**src/rtl/fsm_pkg.sv**
```systemverilog
`default_nettype none
// ============================================================================
// Module   : fsm_pkg
// Purpose  : Shared FSM state encodings and reset-default thresholds for the
//            4-channel, 2-class FIFO/arbiter datapath control.
// Revision : 1.0 - initial release
// ============================================================================
package fsm_pkg;

    localparam int STATE_W = 4;

    // State encodings seen by the arbiters on the 'state' bus.
    localparam logic [STATE_W-1:0] c_ST_RESET  = 4'd0;
    localparam logic [STATE_W-1:0] c_ST_INIT   = 4'd1;
    localparam logic [STATE_W-1:0] c_ST_IDLE   = 4'd2;
    localparam logic [STATE_W-1:0] c_ST_ACTIVE = 4'd3;
    localparam logic [STATE_W-1:0] c_ST_ERROR  = 4'd4;

    // Almost-full / almost-empty threshold values after reset.
    localparam int AF_DEF = 6;
    localparam int AE_DEF = 1;

endpackage
`default_nettype wire

```
**src/rtl/fsm_cfg_regs.sv**
```systemverilog
`default_nettype none
// ============================================================================
// Module   : fsm_cfg_regs
// Purpose  : Almost-full / almost-empty threshold registers. While loading is
//            enabled, a requested pair is accepted only if
//            0 < ae < af <= 2**AW-1; a rejected pair leaves the old thresholds
//            in place and raises cfg_err.
// Revision : 1.0 - initial release
// ============================================================================
module fsm_cfg_regs #(
    parameter int AW     = 3,
    parameter int AF_DEF = 6,
    parameter int AE_DEF = 1
) (
    input  logic          clk,
    input  logic          reset_L,
    input  logic          i_load,
    input  logic [AW-1:0] i_af,
    input  logic [AW-1:0] i_ae,
    output logic [AW-1:0] o_af,
    output logic [AW-1:0] o_ae,
    output logic          o_cfg_err
);

    logic [AW-1:0] r_af;
    logic [AW-1:0] r_ae;
    logic          r_cfg_err;
    logic          w_pair_ok;

    // The upper bound af <= 2**AW-1 is implied by the AW-bit width.
    assign w_pair_ok = (i_ae != '0) && (i_ae < i_af);

    // Load a valid pair or flag the rejection; hold everything otherwise.
    always_ff @(posedge clk or negedge reset_L) begin
        if (!reset_L) begin
            r_af      <= AF_DEF[AW-1:0];
            r_ae      <= AE_DEF[AW-1:0];
            r_cfg_err <= 1'b0;
        end else if (i_load) begin
            if (w_pair_ok) begin
                r_af      <= i_af;
                r_ae      <= i_ae;
                r_cfg_err <= 1'b0;
            end else begin
                r_cfg_err <= 1'b1;
            end
        end
    end

    assign o_af      = r_af;
    assign o_ae      = r_ae;
    assign o_cfg_err = r_cfg_err;

endmodule
`default_nettype wire

```
**src/rtl/fsm_control.sv**
```systemverilog
`default_nettype none
// ============================================================================
// Module   : fsm_control
// Purpose  : Top-level control FSM for the 4-channel, 2-class FIFO/arbiter
//            datapath. Drives the arbiter state bus, owns the FIFO thresholds,
//            reports idle and keeps a sticky per-FIFO error record.
// Options  : FSM_IDLE_FILTER_EN - ACTIVE->IDLE only after IDLE_HOLD
//            consecutive all-empty cycles (default: first all-empty cycle).
// Revision : 1.0 - initial release
// ============================================================================
module fsm_control #(
    parameter int N_FIFO    = 12,
    parameter int AW        = 3,
    parameter int AF_DEF    = fsm_pkg::AF_DEF,
    parameter int AE_DEF    = fsm_pkg::AE_DEF
`ifdef FSM_IDLE_FILTER_EN
    ,
    parameter int IDLE_HOLD = 4
`endif
) (
    input  logic                        clk,
    input  logic                        reset_L,
    input  logic                        init,
    input  logic [AW-1:0]               umbral_af_in,
    input  logic [AW-1:0]               umbral_ae_in,
    input  logic [N_FIFO-1:0]           empties,
    input  logic [N_FIFO-1:0]           fifo_err,
    output logic [fsm_pkg::STATE_W-1:0] state,
    output logic [AW-1:0]               umbral_af,
    output logic [AW-1:0]               umbral_ae,
    output logic                        idle,
    output logic [N_FIFO-1:0]           error_out,
    output logic                        cfg_err
);

    import fsm_pkg::*;

    logic [STATE_W-1:0] r_state;
    logic [STATE_W-1:0] w_next_state;
    logic [N_FIFO-1:0]  r_error_out;
    logic               w_any_err;
    logic               w_all_empty;
    logic               w_idle_ok;

    assign w_any_err   = |fifo_err;
    assign w_all_empty = &empties;

`ifdef FSM_IDLE_FILTER_EN
    localparam int c_HOLD_W = (IDLE_HOLD > 1) ? $clog2(IDLE_HOLD) : 1;

    logic [c_HOLD_W-1:0] r_hold_cnt;
    logic                w_hold_done;
    logic                w_stay_empty;

    assign w_hold_done  = (r_hold_cnt == c_HOLD_W'(IDLE_HOLD - 1));
    assign w_stay_empty = (r_state == c_ST_ACTIVE) && (w_next_state == c_ST_ACTIVE)
                          && w_all_empty;
    assign w_idle_ok    = w_all_empty && w_hold_done;

    // Count consecutive all-empty ACTIVE cycles; clear on any busy FIFO or exit.
    always_ff @(posedge clk or negedge reset_L) begin
        if (!reset_L) begin
            r_hold_cnt <= '0;
        end else if (!w_stay_empty) begin
            r_hold_cnt <= '0;
        end else if (!w_hold_done) begin
            r_hold_cnt <= r_hold_cnt + 1'b1;
        end
    end
`else
    assign w_idle_ok = w_all_empty;
`endif

    // State register.
    always_ff @(posedge clk or negedge reset_L) begin
        if (!reset_L) begin
            r_state <= c_ST_RESET;
        end else begin
            r_state <= w_next_state;
        end
    end

    // Next state: errors beat init, init beats normal flow; ERROR is terminal.
    always_comb begin
        w_next_state = c_ST_RESET;
        case (r_state)
            c_ST_RESET:  w_next_state = c_ST_INIT;
            c_ST_INIT: begin
                if (w_any_err)      w_next_state = c_ST_ERROR;
                else if (init)      w_next_state = c_ST_INIT;
                else                w_next_state = c_ST_IDLE;
            end
            c_ST_IDLE: begin
                if (w_any_err)       w_next_state = c_ST_ERROR;
                else if (init)       w_next_state = c_ST_INIT;
                else if (!w_all_empty) w_next_state = c_ST_ACTIVE;
                else                 w_next_state = c_ST_IDLE;
            end
            c_ST_ACTIVE: begin
                if (w_any_err)      w_next_state = c_ST_ERROR;
                else if (init)      w_next_state = c_ST_INIT;
                else if (w_idle_ok) w_next_state = c_ST_IDLE;
                else                w_next_state = c_ST_ACTIVE;
            end
            c_ST_ERROR:  w_next_state = c_ST_ERROR;
            default:     w_next_state = c_ST_RESET;
        endcase
    end

    // Sticky per-FIFO error record.
    always_ff @(posedge clk or negedge reset_L) begin
        if (!reset_L) begin
            r_error_out <= '0;
        end else begin
            r_error_out <= r_error_out | fifo_err;
        end
    end

    fsm_cfg_regs #(
        .AW     (AW),
        .AF_DEF (AF_DEF),
        .AE_DEF (AE_DEF)
    ) u_cfg_regs (
        .clk       (clk),
        .reset_L   (reset_L),
        .i_load    (r_state == c_ST_INIT),
        .i_af      (umbral_af_in),
        .i_ae      (umbral_ae_in),
        .o_af      (umbral_af),
        .o_ae      (umbral_ae),
        .o_cfg_err (cfg_err)
    );

    assign state     = r_state;
    assign idle      = (r_state == c_ST_IDLE);
    assign error_out = r_error_out;

endmodule
`default_nettype wire

```
**config.mk**
```make
export PLATFORM = ihp-sg13g2
export DESIGN_NAME = fsm_control
export DESIGN_NICKNAME = d
export VERILOG_FILES = /design/src/rtl/fsm_pkg.sv /design/src/rtl/fsm_cfg_regs.sv /design/src/rtl/fsm_control.sv
export SDC_FILE = /design/constraint.sdc
export NUM_CORES = 1
export LEC_CHECK = 0
export BUFFER_PORTS_ARGS = -buffer_cell sg13g2_buf_2
export CORE_AREA = 20 20 84 87
export DETAILED_ROUTE_END_ITERATION = 10
export DIE_AREA = 0 0 104 107
export GPL_TIMING_DRIVEN = 0
export PLACE_DENSITY = 0.82
export SYNTH_ARGS = -nofsm -noshare
export SYNTH_HDL_FRONTEND = slang
export SYNTH_SLANG_ARGS = --single-unit
export TNS_END_PERCENT = 100
```
**constraint.sdc**
```tcl
create_clock -name clk -period 1.17 [get_ports clk]
set_clock_uncertainty 0.05 [all_clocks]
set_input_delay 0.117 -clock clk [delete_from_list [all_inputs] [get_ports clk]]
set_output_delay 0.117 -clock clk [all_outputs]
set_load 0.01 [all_outputs]
```
======== Word level (Yosys, flattened, before mapping) ========
Cells that the tools add are included.
operators by class
  equality and inequality tests ........... 4
  muxes and demuxes ....................... 7
  divide/modulo/power cells ............... 0
  add/subtract/negate cells ............... 0
  $mul .................................... 0
  order comparisons ....................... 1
  bitwise logic cells ..................... 1
  shift operators ......................... 0
  reduce and logical (&&, ||, !) cells .... 7
operators by type and width
  operator                                                         count
  4-bit case mux with 4 select lines                               1
  12-bit bitwise OR                                                1
  12-bit AND reduction                                             1
  12-bit OR reduction                                              1
  4-bit by 2-bit == test with 1-bit output, second input constant  2
  4-bit two-way mux                                                2
  4-bit by 1-bit == test with 1-bit output, second input constant  1
  4-bit by 3-bit == test with 1-bit output, second input constant  1
  4-bit zero test                                                  1
  3-bit less-than comparator                                       1
  3-bit two-way mux                                                1
  3-bit nonzero test                                               1
  1-bit two-way mux                                                2
  2-bit two-way mux                                                1
  2-bit AND reduction                                              1
  2-bit OR reduction                                               1
  1-bit logical AND                                                1
word-level totals
  memories ................................ 0
  bits in latches ......................... 0
  register bits ........................... 23
  input port bits ......................... 33
  memory bits (writable) .................. 0
  memory bits (read-only) ................. 0
  logic and storage cells ................. 25

======== Logic depth before layout (Yosys ltp) ========
Gate-level depths: netlist of run 1.
  depth in word-level cells ............... 5
  gate-level depth with buffers ........... 5
  depth with buffers taken out ............ 5

======== Cells and area by module ========
A second synthesis of run 1 with hierarchy kept.
unflattened totals
  cell total of the unflattened synthesis .. 87
  area, all modules ....................... 1710.9 um^2
modules (own cells, without submodules)
  module        instances  area an instance (um^2)  cells an instance
  fsm_control   1          1099.5                   53
  fsm_cfg_regs  1          611.4                    34

======== Worst setup path after synthesis of run 1 ========
OpenSTA, ideal clock, no wires.
  kind .................................... flip-flop to flip-flop
  from .................................... register r_state[0], in the netlist state[0]
  to ...................................... register u_cfg_regs.r_ae[1], in the netlist u_cfg_regs.o_ae[1]
  cell stages (with the launch flop) ...... 6
  buffers on the path ..................... 0
  arrival ................................. 0.837 ns
  setup time .............................. 0.122 ns
  slack ................................... 0.161 ns
  data required time ...................... 0.998 ns
  path through ............................ dfrbpq_1 inv_1 nor4_1 o21ai_1 nand2_2 mux2_1
between the ends
  word-level cells in the longest chain between the ends .. 2
ends and longest elaborated chain
  element                                   RTL line            source
  from (decl)                               fsm_control.sv:38   logic [STATE_W-1:0] r_state;
  from (signal assigned)                    fsm_control.sv:77   r_state <= c_ST_RESET;
  from (signal assigned)                    fsm_control.sv:79   r_state <= w_next_state;
  4-bit by 1-bit == test with 1-bit output  fsm_control.sv:126  .i_load (r_state == c_ST_INIT),
  2-bit AND reduction (no line)             --
  to (signal assigned)                      fsm_cfg_regs.sv:37  r_ae <= AE_DEF[AW-1:0];
  to (signal assigned)                      fsm_cfg_regs.sv:42  r_ae <= i_ae;
  to (decl)                                 fsm_cfg_regs.sv:26  logic [AW-1:0] r_ae;
Every way passes these cells.
A chain may end at the register's enable or synchronous reset.

======== Worst setup path in the final report of run 1 ========
  from .................................... register r_state[0], in the netlist state[0]
  to ...................................... register u_cfg_regs.r_af[0], in the netlist u_cfg_regs.o_af[0]
between the ends
  word-level cells in the longest chain between the ends .. 2
ends and longest elaborated chain
  element                                   RTL line            source
  4-bit by 1-bit == test with 1-bit output  fsm_control.sv:126
  2-bit AND reduction (no line)             --
  to (signal assigned)                      fsm_cfg_regs.sv:36  r_af <= AF_DEF[AW-1:0];
  to (signal assigned)                      fsm_cfg_regs.sv:41  r_af <= i_af;
  to (decl)                                 fsm_cfg_regs.sv:25  logic [AW-1:0] r_af;
Every way passes these cells.

==> results of run 1 <==
## registers in the layout, indices dropped and copies added (netlist names)
name	cells
u_cfg_regs.o_cfg_err	1
u_cfg_regs.o_af	3
error_out	12
u_cfg_regs.o_ae	3
state	3
## logic make-up after synthesis
group | after synthesis
flops | 22
compound gates | 14
simple gates | 42
buf+inv | 12
other cells | 1
mux | 4
## layout make-up
class / count / area share, %
Sequential cell: 22 / 44.9
Multi-Input combinational cell: 60 / 26.6
Timing Repair Buffer: 61 / 23.0
Inverter: 11 / 2.57
Clock buffer: 5 / 1.89
Clock inverter: 2 / 0.454
Buffer: 1 / 0.303
Tie cell: 1 / 0.303
## how the worst max path moves through the flow
stage | endpoint | cells past startpoint | start | slack, ps
global route | u_cfg_regs.o_af[0] | 5 | state[0] | 30
floorplan | u_cfg_regs.o_ae[1] | 5 | state[0] | 160
CTS | u_cfg_regs.o_af[0] | 5 | state[2] | 60
detailed placement | u_cfg_regs.o_af[1] | 5 | state[2] | 20
finish | u_cfg_regs.o_af[0] | 5 | state[0] | 90
global placement | u_cfg_regs.o_af[0] | 5 | state[0] | 80
## timing repair
| action | 4_1_cts | 5_1_grt |
|---|---|---|
| pin swaps | 0 | 0 |
| endpoints found under the hold margin | 1 | 0 |
| hold buffers | 1 | 0 |
| resized for setup | 1 | 1 |
| endpoints found under the setup margin | 2 | 3 |
## layer usage
layer	routed length (um)	track usage [%]	up-vias
Metal5	38	0	-
Metal4	145	0.138	6
Metal3	1840	8.33	32
Metal1	-	-	481
Metal2	2480	16.0	385
## power by group through the flow
stage | Combinational, uW | Sequential, uW | Clock [uW]
5_1_grt | 470 | 1210 | 276
4_1_cts | 429 | 1200 | 256
3_5_place_dp | 420 | 1220 | 0
3_3_place_gp | 381 | 1230 | 0
2_1_floorplan | 179 | 1240 | 0
6_report | 428 | 1200 | 248
## placed cells by master, fill, tap and decap left out
master / Yosys / layout
nand2_1: 2 / 2
a221oi_1: 1 / 1
nand4_1: 3 / 3
inv_1: 10 / 12
buf_2: 0 / 60
nor4_2: 0 / 2
nand3b_1: 1 / 1
o21ai_1: 5 / 5
nand2b_2: 1 / 1
dfrbpq_1: 22 / 22
or2_1: 13 / 13
nor2b_2: 1 / 1
nor2_1: 5 / 5
mux2_1: 4 / 4
nand3_1: 2 / 2
inv_2: 1 / 1
nor4_1: 7 / 5
nor3_1: 3 / 3
nand2b_1: 2 / 2
buf_1: 1 / 6
a21oi_1: 4 / 4
a22oi_1: 4 / 4
tielo: 1 / 1
dlygate4sd3_1: 0 / 1
nand2_2: 2 / 2
## per-stage QoR
stage	power, uW	instance area (sq um)	cells
2_1_floorplan	1420	1770	95
3_3_place_gp	1610	2270	150
3_5_place_dp	1640	2300	155
4_1_cts	1890	2390	163
5_1_grt	1960	2400	163
6_report	1880	2400	163
## worst max-delay path: stages, from the launching register on
cell      delay, ps
dfrbpq_1        220
inv_1            80
nor4_2          210
o21ai_1         130
nand2_2         100
mux2_1          170
==> impl_metrics.sql, run 1 <==
INSERT INTO impl_metrics (metric_group, metric, value, unit) VALUES
('run_status', 'status', 'completed', ''),
('clocking', 'tritoncts', 'built', ''),
('floorplanning', 'area_enclosed_by_the_die_boundary', '0.0111', 'sq mm'),
('sta', 'layout_min_cycle_time', '1080', 'ps'),
('detailed_routing', 'route.final.wire_length', '4.51', 'mm'),
('synth', 'xor_xnor_share_of_the_synthesized_area', '0', '%'),
('clocking', 'cts_sinks', '22', ''),
('sta', 'max_slew_violation_count', '0', ''),
('synth', 'synth.distinct_cells', '22', ''),
('detailed_routing', 'routed-via-count', '904', ''),
('power_and_ir_drop', 'clock_power_share', '13.2', '%'),
('synth', 'mapped_cell_area', '0.00177', 'sq mm'),
('sta', 'relative_slew_margins', '90.1', '%'),
('cells_and_area', 'multi_input_area', '637', 'sq um'),
('detailed_routing', 'drt.antenna.violating_nets', '0', ''),
('worst_setup_path', 'critical_path.reg2reg.startpoint', 'state[0]', ''),
('sta', 'timing_worst_slew_pin_value', '247', 'ps'),
('detailed_routing', 'post_drt_via_cell_ratio', '5.55', ''),
('power_and_ir_drop', 'power.sequential.fraction', '63.9', '%'),
('power_and_ir_drop', 'p_int', '1460', 'uW'),
('place', 'placement.setup.worst_slack', '18.2', 'ps'),
('sta', 'grt_setup_unrepaired', 'false', ''),
('synth', 'synth_top_area_share', '60.9', '%'),
('synth', 'syn_inst', '95', ''),
('cells_and_area', 'fillcell_total', '242', ''),
('global_route', 'grt_antenna_before_repair', '0', ''),
('synth', 'synth_top_flop_cell', 'dfrbpq_1', ''),
('worst_setup_path', 'maximum_fanout_encountered_on_the_critical_timing_path', '5', ''),
('floorplanning', 'number_of_tap_instances', '0', ''),
('global_route', 'grt.total_usage', '5.82', '%'),
('floorplanning', 'initial_core_util', '43.1', '%'),
('sta', 'totalNegativeSetupSlack', '0', 'ps'),
('cells_and_area', 'layout-drive-gt1-share', '41.1', '%'),
('clocking', 'clk_pin_slew_worst_paths', '70', 'ps'),
('detailed_routing', 'route.detailed.wl_per_inst', '27.7', 'um'),
('place', 'dp.final_hpwl', '3.79', 'mm'),
('global_route', 'via_count_of_the_first_global_routing_pass', '923', ''),
('worst_setup_path', 'worst_ep_arrival_time', '1110', 'ps'),
('worst_setup_path', 'worstRegToRegCells', '5', ''),
('synth', 'synth_top_area_cell', 'dfrbpq_1', ''),
('cells_and_area', 'finish.net_count', '196', ''),
('sta', 'layout_setup_ws', '89.7', 'ps'),
('power_and_ir_drop', 'power.leakage', '0.117', 'uW'),
('hold_path', 'min_delay_worst_endpoint', 'u_cfg_regs.o_ae[0]', ''),
('sta', 'report.final.setup_viol', '0', ''),
('clocking', 'numCtsBuffers', '5', ''),
('synth', 'synth-warning-count', '1', ''),
('synth', 'yosys-mux-area-fraction', '4.10', '%'),
('power_and_ir_drop', 'p_comb_share', '22.8', '%'),
('detailed_routing', 'drt_iter0_drc', '42', ''),
('power_and_ir_drop', 'switching_power', '418', 'uW'),
('synth', 'synth_compound_gate_area_share', '7.89', '%'),
('floorplanning', 'ios', '57', ''),
('hold_path', 'hold_start', 'umbral_ae_in[0]', ''),
('synth', 'post_synth.cell_area_avg', '18.6', 'sq um'),
('worst_setup_path', 'setup.worst_path.start_class', 'flip-flop', ''),
('synth', 'post_synth_most_frequent_cells', 'dfrbpq_1, or2_1, inv_1', ''),
('worst_setup_path', 'worstPathRequired', '1200', 'ps'),
('synth', 'ys_ff_latch', '22', ''),
('global_route', 'grt_max_degree', '9', ''),
('detailed_routing', 'drc_errors', '0', ''),
('clocking', 'root_buffer', 'buf_2', ''),
('clocking', 'cts-root-to-sink-buffers', '2', ''),
('sta', 'finalHoldWorstSlack', '39.1', 'ps'),
('power_and_ir_drop', 'cellPowerDensity', '782', 'mW/mm^2'),
('worst_setup_path', 'timing.rr.end', 'u_cfg_regs.o_af[0]', ''),
('worst_setup_path', 'crit_type', 'reg2reg', ''),
('synth', 'combinational_family_with_the_most_area_after_synthesis', 'simple AND/OR/NAND/NOR gates', ''),
('synth', 'post_synth_and_or_nand_nor_area_fraction', '22.8', '%'),
('clocking', 'post-cts-setup-buffers', '0', ''),
('synth', 'synth_sequential_area_ratio', '60.9', '%');
Power figures use the tool's default switching activity.
==> inputs of run 2 (changes only) <==
--- a/config.mk
+++ b/config.mk
@@ -5,12 +5,12 @@
 export SDC_FILE = /design/constraint.sdc
 export NUM_CORES = 1
 export LEC_CHECK = 0
-export BUFFER_PORTS_ARGS = -buffer_cell sg13g2_buf_2
-export CORE_AREA = 20 20 84 87
+export CORE_AREA = 20 20 83 86
+export CTS_BUF_LIST = sg13g2_buf_8
 export DETAILED_ROUTE_END_ITERATION = 10
-export DIE_AREA = 0 0 104 107
+export DIE_AREA = 0 0 103 106
+export DONT_BUFFER_PORTS = 1
 export GPL_TIMING_DRIVEN = 0
-export PLACE_DENSITY = 0.82
 export SYNTH_ARGS = -nofsm -noshare
 export SYNTH_HDL_FRONTEND = slang
 export SYNTH_SLANG_ARGS = --single-unit
==> impl_metrics.sql, run 2 (synthesis gave the netlist of run 1 again) <==
INSERT INTO impl_metrics (metric_group, metric, value, unit) VALUES
('cells_and_area', 'num_antenna_cells', '0', ''),
('worst_setup_path', 'worstPathRequired', '1140', 'ps'),
('flow_run', 'maxCapViolCount', '0', ''),
('floorplanning', 'ios', '57', ''),
('sta', 'layout_min_cycle_time', '1150', 'ps'),
('worst_setup_path', 'critical_path.reg2reg.startpoint', 'state[0]', ''),
('cells_and_area', 'multi_input_area', '637', 'sq um'),
('floorplanning', 'placementRows', '16', ''),
('detailed_routing', 'post_drt_via_cell_ratio', '6.62', ''),
('place', 'port_buffers', '0', ''),
('clocking', 'cts_sinks', '22', ''),
('sta', 'fmax', '868', 'MHz'),
('detailed_routing', 'routed-via-count', '688', ''),
('hold_path', 'hold-path-cell-count', '1', ''),
('floorplanning', 'floorplan.core_area', '0.00377', 'sq mm'),
('power_and_ir_drop', 'peakVddDrop', '0.00436', 'V'),
('detailed_routing', 'drc_errors', '0', ''),
('clocking', 'clk_pin_slew_worst_paths', '30', 'ps'),
('sta', 'timing_worst_slew_pin_value', '270', 'ps'),
('global_route', 'grt.total_usage', '4.93', '%'),
('power_and_ir_drop', 'cellPowerDensity', '1030', 'mW/mm^2'),
('sta', 'layout_setup_ws', '17.9', 'ps'),
('place', 'dp.final_hpwl', '2.98', 'mm'),
('detailed_routing', 'detailroute.wirelength.metal4', '7', 'um'),
('worst_setup_path', 'timing.rr.end', 'u_cfg_regs.o_ae[1]', ''),
('worst_setup_path', 'cpPeakStageDelay', '240', 'ps'),
('detailed_routing', 'drt_iter0_drc', '39', ''),
('clocking', 'clk_latency', '140', 'ps'),
('cells_and_area', 'layout-drive-gt1-share', '11.5', '%'),
('worst_setup_path', 'maximum_fanout_encountered_on_the_critical_timing_path', '5', ''),
('worst_setup_path', 'worst_ep_arrival_time', '1120', 'ps'),
('hold_path', 'min_delay_worst_endpoint', 'u_cfg_regs.o_ae[0]', ''),
('worst_setup_path', 'rrSetupSlack', '20', 'ps'),
('clocking', 'tritoncts', 'built', ''),
('clocking', 'root_buffer', 'buf_8', ''),
('sta', 'max_slew_violation_count', '0', ''),
('worst_setup_path', 'setup.worst_path.start_class', 'flip-flop', ''),
('detailed_routing', 'drt-metal2-wl', '2.04', 'mm'),
('place', 'placement.setup.worst_slack', '12.6', 'ps'),
('detailed_routing', 'metal3WireLength', '1.71', 'mm'),
('floorplanning', 'number_of_tap_instances', '0', ''),
('detailed_routing', 'route.final.wire_length', '3.76', 'mm'),
('cells_and_area', 'max_ffs_per_register', '12', ''),
('sta', 'report.final.setup_viol', '0', ''),
('floorplanning', 'area_enclosed_by_the_die_boundary', '0.0109', 'sq mm'),
('global_route', 'grt_antenna_before_repair', '0', ''),
('detailed_routing', 'drt.antenna.violating_nets', '0', ''),
('hold_path', 'class_of_the_tightest_hold_or_removal_check', 'in2reg', ''),
('sta', 'totalNegativeSetupSlack', '0', 'ps'),
('clocking', 'numCtsBuffers', '5', ''),
('worst_setup_path', 'crit_chain', 'inv_1 -> nor4_2 -> o21ai_1 -> nand2_2 -> mux2_1', ''),
('sta', 'fanout_violations', '0', ''),
('place', 'gp_congestion', '0.673', ''),
('global_route', 'grt_max_degree', '23', ''),
('hold_path', 'hold_start', 'umbral_ae_in[0]', ''),
('sta', 'layout_worst_path_cycle_share', '98.5', '%'),
('cells_and_area', 'fillcell_total', '208', ''),
('cells_and_area', 'final_common_cell', 'dfrbpq_1', ''),
('power_and_ir_drop', 'power.leakage', '0.125', 'uW'),
('global_route', 'overflow', '0', ''),
('floorplanning', 'initial_core_util', '46.9', '%'),
('cells_and_area', 'regArea', '0.00108', 'sq mm'),
('run_status', 'status', 'completed', ''),
('global_route', 'via_count_of_the_first_global_routing_pass', '746', ''),
('cells_and_area', 'layout.cells.most_common_list', 'dfrbpq_1, or2_1, inv_1', ''),
('cells_and_area', 'finish.net_count', '137', ''),
('worst_setup_path', 'critical-path-slowest-cell', 'dfrbpq_1', ''),
('detailed_routing', 'route.detailed.wl_per_inst', '36.1', 'um'),
('floorplanning', 'dieHeight', '106', 'um'),
('global_route', 'grt_first_pass_wirelength', '5.54', 'mm'),
('clocking', 'number_of_levels_in_the_clock_h_tree', '2', ''),
('sta', 'relative_slew_margins', '89.2', '%'),
('worst_setup_path', 'worstRegToRegCells', '5', ''),
('worst_setup_path', 'crit_type', 'reg2reg', ''),
('floorplanning', 'fp.dieW', '103', 'um'),
('sta', 'finalHoldViolCount', '0', ''),
('worst_setup_path', 'worst_setup_path_end_kind', 'flip-flop', ''),
('clocking', 'cts-root-to-sink-buffers', '2', ''),
('detailed_routing', 'drtPass1Iterations', '4', ''),
('cells_and_area', 'area_growth_syn_to_layout', '9.85', '%');
[run 2: changes by cell type in the layout (fill, tap and decap cells not counted), sizes merged]
cell	delta
buf	-59
[run 2: timing repair]
| action | CTS | global route |
|---|---|---|
| endpoints found under the setup margin | 0 | 5 |
| setup buffers | 0 | 1 |
| endpoints found under the hold margin | 1 | 0 |
| resized for setup | 0 | 2 |
| hold buffers | 1 | 0 |
[run 2: worst max-delay path by stage]
| stage | from | cells past startpoint | to | slack [ps] |
|---|---|---|---|---|
| global placement | state[0] | 5 | u_cfg_regs.o_ae[1] | 30 |
| detailed placement | state[0] | 5 | u_cfg_regs.o_ae[1] | 10 |
| floorplan | state[0] | 5 | u_cfg_regs.o_ae[1] | 160 |
| finish | state[0] | 5 | u_cfg_regs.o_ae[1] | 20 |
| CTS | state[0] | 5 | u_cfg_regs.o_ae[1] | 4 |
| global route | state[0] | 5 | u_cfg_regs.o_af[0] | -60 |
[run 2: power by group]
group | internal [uW] | switching [uW] | total (uW)
Sequential | 1160 | 101 | 1260
Clock | 320 | 187 | 507
Combinational | 112 | 111 | 223
Total | 1600 | 399 | 1990
[run 2: layout make-up]
cell class,count,area share (%)
plain buffers,1,0.373
flip-flops and latches,22,55.5
inverters,11,3.17
tie cells,1,0.373
clock inverters,2,0.560
multi-input cells,60,32.8
clock buffers,5,6.07
repair buffers,2,1.21
[run 2: per-stage QoR]
stage | hold slack, ps | cell area, sq um | total power [uW] | util (%) | instances
4_1_cts | 0.133 | 1910 | 1990 | 50.7 | 103
3_5_place_dp | 133 | 1770 | 1480 | 46.9 | 95
5_1_grt | 5.30 | 1940 | 2080 | 51.5 | 104
6_report | 4.75 | 1940 | 1990 | 51.5 | 104
2_1_floorplan | 128 | 1770 | 1420 | - | 95
3_3_place_gp | 130 | 1770 | 1480 | 46.9 | 95
[run 2: critical path: cells and delay by family, from the launching register on]
kind / cells / cell delay, ps
AOI/OAI and AO/OA: 1 / 140
DFF: 1 / 240
and+or+nand+nor: 2 / 320
buffers and inverters: 1 / 110
muxes: 1 / 170
[run 2: per-layer routing]
layer / track usage (%) / share of wire [%] / vias to the layer above
Metal2: 12.2 / 54 / 325
Metal5: 0 / 0 / -
Metal3: 8.13 / 45 / 2
Metal4: 0 / 0.19 / 0
Metal1: - / - / 361
